[config.mk]
export PLATFORM = asap7
export DESIGN_NAME = ant_agc_align
export DESIGN_NICKNAME = d
export VERILOG_FILES = /design/src/rtl/ant_agc_align.sv
export SDC_FILE = /design/constraint.sdc
export NUM_CORES = 2
export LEC_CHECK = 0
export BUFFER_PORTS_ARGS = -buffer_cell BUFx2_ASAP7_75t_R
export CAP_MARGIN = 20
export CELL_PAD_IN_SITES_DETAIL_PLACEMENT = 1
export CELL_PAD_IN_SITES_GLOBAL_PLACEMENT = 2
export CORE_MARGIN = 3
export CORE_UTILIZATION = 38
export CORNER = BC
export CTS_CLUSTER_DIAMETER = 15
export DETAILED_ROUTE_END_ITERATION = 16
export PLACE_DENSITY = 0.85
export SETUP_SLACK_MARGIN = 20.0
export SYNTH_ARGS = -nofsm -noshare
export SYNTH_HDL_FRONTEND = slang
export SYNTH_SLANG_ARGS = --single-unit
export TNS_END_PERCENT = 20
[constraint.sdc]
# times in ps, capacitances in fF
create_clock -name i_clk -period 370 [get_ports i_clk]
set_input_delay 55.5 -clock i_clk [delete_from_list [all_inputs] [get_ports i_clk]]
set_output_delay 55.5 -clock i_clk [all_outputs]
set_load 2 [all_outputs]
[src/rtl/ant_agc_align.sv]
// Aligns the even/odd antenna groups to one common AGC exponent per symbol and checks symbol framing.
// Build option ANT_AGC_ROUND_EN: round-half-up before each shift; otherwise shifts truncate.
module ant_agc_align #(
    parameter int ANT        = 4,
    parameter int ADDR_WIDTH = 11,
    parameter int RE_NUM     = 1584,
    parameter int ERR_WIDTH  = 16
) (
    input  logic                  i_clk,
    input  logic                  i_reset_n,
    input  logic [ANT*32-1:0]     i_ant_even,
    input  logic [ANT*32-1:0]     i_ant_odd,
    input  logic [ADDR_WIDTH-1:0] i_ant_addr,
    input  logic                  i_ant_sop,
    input  logic                  i_ant_eop,
    input  logic                  i_tvalid,
    input  logic [15:0]           i_info_1,
    input  logic [6:0]            i_slot_idx,
    input  logic [3:0]            i_symb_idx,
    output logic [2*ANT*32-1:0]   o_ant_data,
    output logic [7:0]            o_exp,
    output logic [6:0]            o_slot_idx,
    output logic [3:0]            o_symb_idx,
    output logic                  o_sop,
    output logic                  o_eop,
    output logic                  o_tvalid,
    output logic                  o_frm_err,
    output logic [ERR_WIDTH-1:0]  o_err_cnt
);
    localparam int LANES     = 4 * ANT;
    localparam int GRP_LANES = 2 * ANT;
    localparam logic [ADDR_WIDTH-1:0] RE_LAST = ADDR_WIDTH'(RE_NUM - 1);
`ifdef ANT_AGC_ROUND_EN
    localparam bit ROUND_EN = 1'b1;
`else
    localparam bit ROUND_EN = 1'b0;
`endif

    function automatic logic signed [16:0] round_add(input logic signed [15:0] x, input logic [7:0] d);
        logic signed [16:0] bias;
        bias = '0;
        if (ROUND_EN && d >= 8'd1 && d <= 8'd15)
            bias = 17'sd1 <<< (d[3:0] - 4'd1);
        return $signed({x[15], x}) + bias;
    endfunction

    function automatic logic signed [15:0] shift_out(input logic signed [16:0] s, input logic [7:0] d);
        if (d == 8'd0)
            return s[15:0];
        else if (d >= 8'd16)
            return '0;
        else
            return 16'(s >>> d[3:0]);
    endfunction

    typedef enum logic {IDLE, RUN} state_t;

    state_t                state;
    logic [ADDR_WIDTH-1:0] re_cnt;
    logic [7:0]            agc_even, agc_odd;
    logic [6:0]            slot_lat;
    logic [3:0]            symb_lat;

    logic                  fwd, fwd_sop, fwd_eop, err;
    logic [7:0]            cur_even, cur_odd, cur_max;
    logic [6:0]            cur_slot;
    logic [3:0]            cur_symb;

    logic [2*ANT*32-1:0]   data_p0;
    logic [7:0]            d_even_p0, d_odd_p0, d_even_p1, d_odd_p1;
    logic [7:0]            exp_p0, exp_p1;
    logic [6:0]            slot_p0, slot_p1;
    logic [3:0]            symb_p0, symb_p1;
    logic signed [16:0]    sum_p1 [LANES];
    logic                  vld_p0, sop_p0, eop_p0, vld_p1, sop_p1, eop_p1;

    always_comb begin
        fwd     = 1'b0;
        fwd_sop = 1'b0;
        fwd_eop = 1'b0;
        err     = 1'b0;
        if (i_tvalid) begin
            if (i_ant_sop) begin
                fwd     = 1'b1;
                fwd_sop = 1'b1;
                err     = (state == RUN);
            end else if (state == IDLE) begin
                err = 1'b1;
            end else begin
                fwd     = 1'b1;
                fwd_eop = i_ant_eop || (re_cnt == RE_LAST);
                err     = (i_ant_addr != re_cnt) || (i_ant_eop != (re_cnt == RE_LAST));
            end
        end
        // A SOP beat already uses the exponents it carries
        cur_even = fwd_sop ? i_info_1[7:0]  : agc_even;
        cur_odd  = fwd_sop ? i_info_1[15:8] : agc_odd;
        cur_slot = fwd_sop ? i_slot_idx : slot_lat;
        cur_symb = fwd_sop ? i_symb_idx : symb_lat;
        cur_max  = (cur_even > cur_odd) ? cur_even : cur_odd;
    end

    always_ff @(posedge i_clk) begin
        if (!i_reset_n) begin
            state     <= IDLE;
            re_cnt    <= '0;
            agc_even  <= '0;
            agc_odd   <= '0;
            slot_lat  <= '0;
            symb_lat  <= '0;
            o_frm_err <= 1'b0;
            o_err_cnt <= '0;
        end else begin
            o_frm_err <= err;
            if (err && o_err_cnt != '1)
                o_err_cnt <= o_err_cnt + ERR_WIDTH'(1);
            if (fwd_sop) begin
                state    <= RUN;
                re_cnt   <= ADDR_WIDTH'(1);
                agc_even <= cur_even;
                agc_odd  <= cur_odd;
                slot_lat <= cur_slot;
                symb_lat <= cur_symb;
            end else if (fwd) begin
                if (fwd_eop) begin
                    state  <= IDLE;
                    re_cnt <= '0;
                end else begin
                    re_cnt <= re_cnt + ADDR_WIDTH'(1);
                end
            end
        end
    end

    always_ff @(posedge i_clk) begin
        if (!i_reset_n) begin
            vld_p0 <= 1'b0;
            sop_p0 <= 1'b0;
            eop_p0 <= 1'b0;
            vld_p1 <= 1'b0;
            sop_p1 <= 1'b0;
            eop_p1 <= 1'b0;
        end else begin
            vld_p0 <= fwd;
            sop_p0 <= fwd_sop;
            eop_p0 <= fwd_eop;
            vld_p1 <= vld_p0;
            sop_p1 <= sop_p0;
            eop_p1 <= eop_p0;
        end
    end

    // Stage 1: register data with its per-beat shift amounts
    always_ff @(posedge i_clk) begin
        if (fwd) begin
            data_p0   <= {i_ant_odd, i_ant_even};
            d_even_p0 <= cur_max - cur_even;
            d_odd_p0  <= cur_max - cur_odd;
            exp_p0    <= cur_max;
            slot_p0   <= cur_slot;
            symb_p0   <= cur_symb;
        end
    end

    // Stage 2: rounding add
    always_ff @(posedge i_clk) begin
        if (vld_p0) begin
            for (int k = 0; k < LANES; k++)
                sum_p1[k] <= round_add(data_p0[16*k +: 16], (k < GRP_LANES) ? d_even_p0 : d_odd_p0);
            d_even_p1 <= d_even_p0;
            d_odd_p1  <= d_odd_p0;
            exp_p1    <= exp_p0;
            slot_p1   <= slot_p0;
            symb_p1   <= symb_p0;
        end
    end

    // Stage 3: arithmetic shift into the output register
    always_ff @(posedge i_clk) begin
        if (!i_reset_n) begin
            o_ant_data <= '0;
            o_exp      <= '0;
            o_slot_idx <= '0;
            o_symb_idx <= '0;
            o_tvalid   <= 1'b0;
            o_sop      <= 1'b0;
            o_eop      <= 1'b0;
        end else begin
            o_tvalid <= vld_p1;
            o_sop    <= vld_p1 && sop_p1;
            o_eop    <= vld_p1 && eop_p1;
            if (vld_p1) begin
                for (int k = 0; k < LANES; k++)
                    o_ant_data[16*k +: 16] <= shift_out(sum_p1[k], (k < GRP_LANES) ? d_even_p1 : d_odd_p1);
            end
            if (vld_p1 && sop_p1) begin
                o_exp      <= exp_p1;
                o_slot_idx <= slot_p1;
                o_symb_idx <= symb_p1;
            end
        end
    end
endmodule

== Word level (Yosys, flattened, before mapping) ==
Memories as Yosys holds them, arrays and structs flattened.
Index checks and enable logic that the tools add are counted.
Storage, ports and cells
  register bits after elaboration: 666
  RAM bits: 272
  input port bits: 299
  word-level logic and storage cells: 129
  memories kept: 1
Operators by class
  $add $sub $neg: 4
  magnitude comparators: 3
  eq/ne operators: 4
  shift operators: 16
  mux-type cells: 56
  bitwise gates (word level): 1
  reduce and logical (&&, ||, !) cells: 11
Memories
  sum_p1: depth 16, bits a word 17, rd ports 16, clocked after memory_dff 0, write ports 16, RTL line 74  | logic signed [16:0] sum_p1 [LANES];
Operators by type and width (count)
  $mux 16: 32
  $sshr 17x4->16: 16
  $mux 8: 3
  $mux 1: 18
  $add 16x1->16 const B: 1
  $ge 8x5->1 const B: 2
  $logic_not 8->1: 2
  $ne 16x16->1 const B: 1
  $sub 8x8->8: 2
  $add 11x1->11 const B: 1
  $eq 11x11->1 const B: 1
  $mux 11: 1
  $ne 11x11->1: 1
  $gt 8x8->1: 1
  $mux 7: 1
  $mux 4: 1
  $reduce_bool 2->1: 2
  $logic_and 1x1->1: 3
  $logic_or 1x1->1: 2
  $reduce_and 2->1: 1
  $reduce_or 2->1: 1
  $ne 1x1->1: 1
  $not 1->1: 1

== Longest topological paths before layout ==
  word-level depth: 8
  mapped depth: 15
  depth with buffers taken out: 10

== Worst setup path before layout ==
Ideal clock, no wire load.
  kind: input-to-reg
  from: in i_ant_sop
  to: reg d_even_p0[7]
  setup time: 15.1 ps
  arrival time: 322.4 ps
  required time: 354.9 ps
  path slack: 32.5 ps
  stages: 15
  path buffers: 5
  cells stage by stage: BUFx6f > NAND2x2 > BUFx4f > BUFx4f > AOI21x1 > NAND2x1 > FAx1 > OR5x1 > AOI21x1 > AO221x1 > BUFx3 > BUFx6f > OA21x2 > AO221x1 > OA21x2
On the way
  cells in the longest elaborated chain, start to end: 6
  elaborated cells on any way between the ends: 9
  classes of those cells: add/sub (1); order compare (1); mux (7)
Ends and longest elaborated chain
  from (decl): RTL line 14  | input logic i_ant_sop,
  $mux 1: RTL line 83  | if (i_ant_sop) begin
  $mux 1: RTL line 82  | if (i_tvalid) begin
  $mux 8, on equally long branches: RTL line 96, 97
  $gt 8x8->1: RTL line 100  | cur_max = (cur_even > cur_odd) ? cur_even : cur_odd;
  $mux 8: RTL line 100
  $sub 8x8->8: RTL line 157  | d_even_p0 <= cur_max - cur_even;
  to (signal assigned): RTL line 157
  to (decl): RTL line 70  | logic [7:0] d_even_p0, d_odd_p0, d_even_p1, d_odd_p1;
Parallel ways exist; a longest one is shown, timed or not.
A chain may end at the register's enable or synchronous reset.

== Worst setup path in the final report ==
  from: reg d_odd_p1[2]
  to: reg o_ant_data[176]
On the way
  cells in the longest elaborated chain, start to end: 3
  elaborated cells on any way between the ends: 5
  classes of those cells: order compare (1); shift (1); mux (2); reduce/logical (1)
Ends and longest elaborated chain
  from (decl): RTL line 70
  from (signal assigned): RTL line 171  | d_odd_p1 <= d_odd_p0;
  $ge 8x5->1 / $sshr 17x4->16 (equally long branches): RTL line 50, 53
  $mux 16: RTL line 50  | else if (d >= 8'd16)
  $mux 16 *: RTL line 48  | if (d == 8'd0)
  to (signal, indexed assignment): RTL line 194  | o_ant_data[16*k +: 16] <= shift_out(sum_p1[k], (k < GRP_LANES) ? d_even_p1 : d_odd_p1);
  to (decl): RTL line 20  | output logic [2*ANT*32-1:0] o_ant_data,
Mark *: on every way between the ends. The rest lies on a longest branch, timed or not.

==> run metrics <==
simple-gate share of the synthesized area=19.2%; final RePlAce weighted congestion=0.604; root buffer cell=BUFx8; total CTS buffers=51; worst-case clock buffer depth=3; area of the core=0.00172 mm²; setup_tns=0 ps; leading cell type in the layout, fill and taps excluded=BUFx2; data arrival time of the worst path=388 ps; minimum clock period=slightly above 300 ps; pre-CTS setup slack=8.98 ps; XOR/XNOR share of the synthesized area=less than 1%; Worst path max stage delay=96 ps; Via density=7.89; fin crit share=83.6%; largest family of logic cells by synthesized area=compound AO/OA/AOI/OAI gates; fillers=11062; sequential area share after synthesis=roughly two fifths; area growth from synthesis to final layout=15.1%; smallest hold slack=8.91 ps; Tot Pwr=12.8 mW; mapped cell area=658 µm²; M4 WL post-DR=2.58 mm; ys flop type=DFFHQNx1; initial DRC count=1421; M3 WL=between 8 and 9 mm; R2R cell count=5; Synth Net Count=about 5600; Row Count=153; Least-Margin Pin Slew=230 ps; crit path max fanout=39; Max-slew headroom=28.2%; RSZ-0062 raised after global routing=false; slowest stage cell, crit path=NAND2x1; crit-path most repeated cell=NAND2x1; Initial Util=38.3%; wl on M2=9.24 mm; vias in the first global route=45936; cell count along the critical path=5; post_cts resized=0; first-pass GRT wire length=29.8 mm; Leak Pwr=roughly 480 nW; Required @ worst endpoint=around 450 ps; largest net degree at the start of global routing=120; Inst Count DP=5957; Adder-Cell Fraction of Synth Area=0.111%; number of nets in the layout=6500; Clock Sinks=922; DR DRC count=0; htree depth=2; Distinct cells, synth=44; Syn Area/Cell=0.124 µm²; CTS tree=done; status=completed; Cells on Worst Hold Path=4; fin. max-slew vios=0; Clock Latency Late Sink=between 80 and 90 ps; total grt overflow=0; drt first pass iters=6; Fin. Hold Viols=0; Synth async-reset ratio=0%; post-synthesis compound-gate area fraction=30.2%; top achievable clock speed=3230 MHz; worst-path cell chain=NAND2x1 > OA222x2 > NAND2x1 > OA211x2 > AO21x1; Worst Path Buf+Inv=0; chip height=47.6 µm; commonest cells after routing, fill and taps aside=BUFx2, DFFHQNx1, AO21x1; Inserted Diodes=0; Hold Path Class=in2reg; Top Family by Delay on Critical Path=simple AND/OR/NAND/NOR gates; CTS clk-pin slew, worst paths=~18 ps; Die X=around 48 µm; maximum vdd drop=6.17 mV; Global Route Usage Sum=between 10% and 20%; MaxCap Viol Count=0; HPWL after detailed placement=16.4 mm; CP startpoint kind=flop; Wirelength per Cell=~3.2 µm; final std cells w/o fill=6619; total wire length=around 21 mm; crit end category=flop; worst setup margin=60.8 ps; IO Pins=594; Area after DPL=693 µm²; post-route cell area=757 µm²; Synth Warn #=1; critical path class=reg2reg; PwrDens=~17000 mW/mm²; ratio of cells with drive above 1 in the final layout=41.5%; setup violators final=0; Worst Skew=11.2 ps; fin util=roughly 44%; total die area=approximately 0.0023 mm²; post-route ant nets=0; via count=~52000; Mapped Cells=5299; #FFs+latches synth=922; IO Port Bufs=593
==> sequential cells by signal (all words and copies together), names as in the netlist, 11 cells and up <==
register / cells
sum_p1: 256
o_ant_data: 256
re_cnt: 11
o_err_cnt: 16
data_p0: 256
==> repair_timing <==
| item | CTS | global route |
|---|---|---|
| hold buffers | 573 | 0 |
| hold endpoints to repair | 290 | 0 |
| setup buffers | 0 | 0 |
==> worst register-to-register path: stages (launching register included) <==
cell	delay (ps)
DFFHQNx3	84
NAND2x1	106
OA222x2	63
NAND2x1	7
OA211x2	30
AO21x1	16
==> layout make-up <==
type / count / area [µm²] / area share, %
Clock buffer: 72 / 20.3 / 2.68
Clock inverter: 17 / 2.78 / 0.368
Inverter: 592 / 26.0 / 3.43
Multi-Input combinational cell: 3357 / 331 / 43.7
Sequential cell: 922 / 269 / 35.5
Tap cell: 383 / 11.2 / 1.47
Timing Repair Buffer: 1276 / 96.7 / 12.8
==> cell usage after synthesis, types with 46 or more instances <==
cell type | instances | area [µm²]
AO21x1 | 752 | 65.8
DFFHQNx1 | 922 | 269
INVx1 | 591 | 25.9
AND2x2 | 434 | 38.0
OA21x2 | 364 | 37.1
AND3x1 | 64 | 5.60
BUFx2 | 413 | 30.1
NAND2x1 | 568 | 49.7
NOR2x1 | 231 | 20.2
OR2x2 | 59 | 5.16
OA211x2 | 238 | 27.8
OA222x2 | 58 | 10.1
OR3x1 | 46 | 4.02
AOI21x1 | 195 | 22.7
AO32x1 | 167 | 19.5
==> path summary, 6_finish.rpt <==
check	start	endpoint	slack (ps)
worst min-delay path	i_ant_even[29]	data_p0[29]	9
worst max-delay path	d_odd_p1[2]	o_ant_data[176]	61
worst max register to register	d_odd_p1[2]	o_ant_data[176]	61
worst min register to register	eop_p1	o_eop	30
==> power by group <==
group / internal (mW) / switching [mW] / leakage (nW)
clock: 1.60 / 1.43 / 21.7
combinational: 2.35 / 2.39 / 314
sequential: 4.49 / 0.527 / 145
==> per-layer routing <==
| metal | share of wire [%] | vias to the layer above | global-route usage [%] |
|---|---|---|---|
| M7 | 0 | - | 0 |
| M6 | 0.042 | 0 | 0 |
| M5 | 4.8 | 6 | 3.07 |
| M4 | 12 | 490 | 4.49 |
| M3 | 39 | 3022 | 17.6 |
| M2 | 44 | 29128 | 27.6 |
| M1 | - | 19600 | - |
==> kinds of logic after synthesis <==
kind of cell	Yosys count
flops	922
xor+xnor	33
fa+ha+maj	5
buf+inv	1020
simple gates	1433
compound gates	1886
Power figures use the tool's default switching activity.
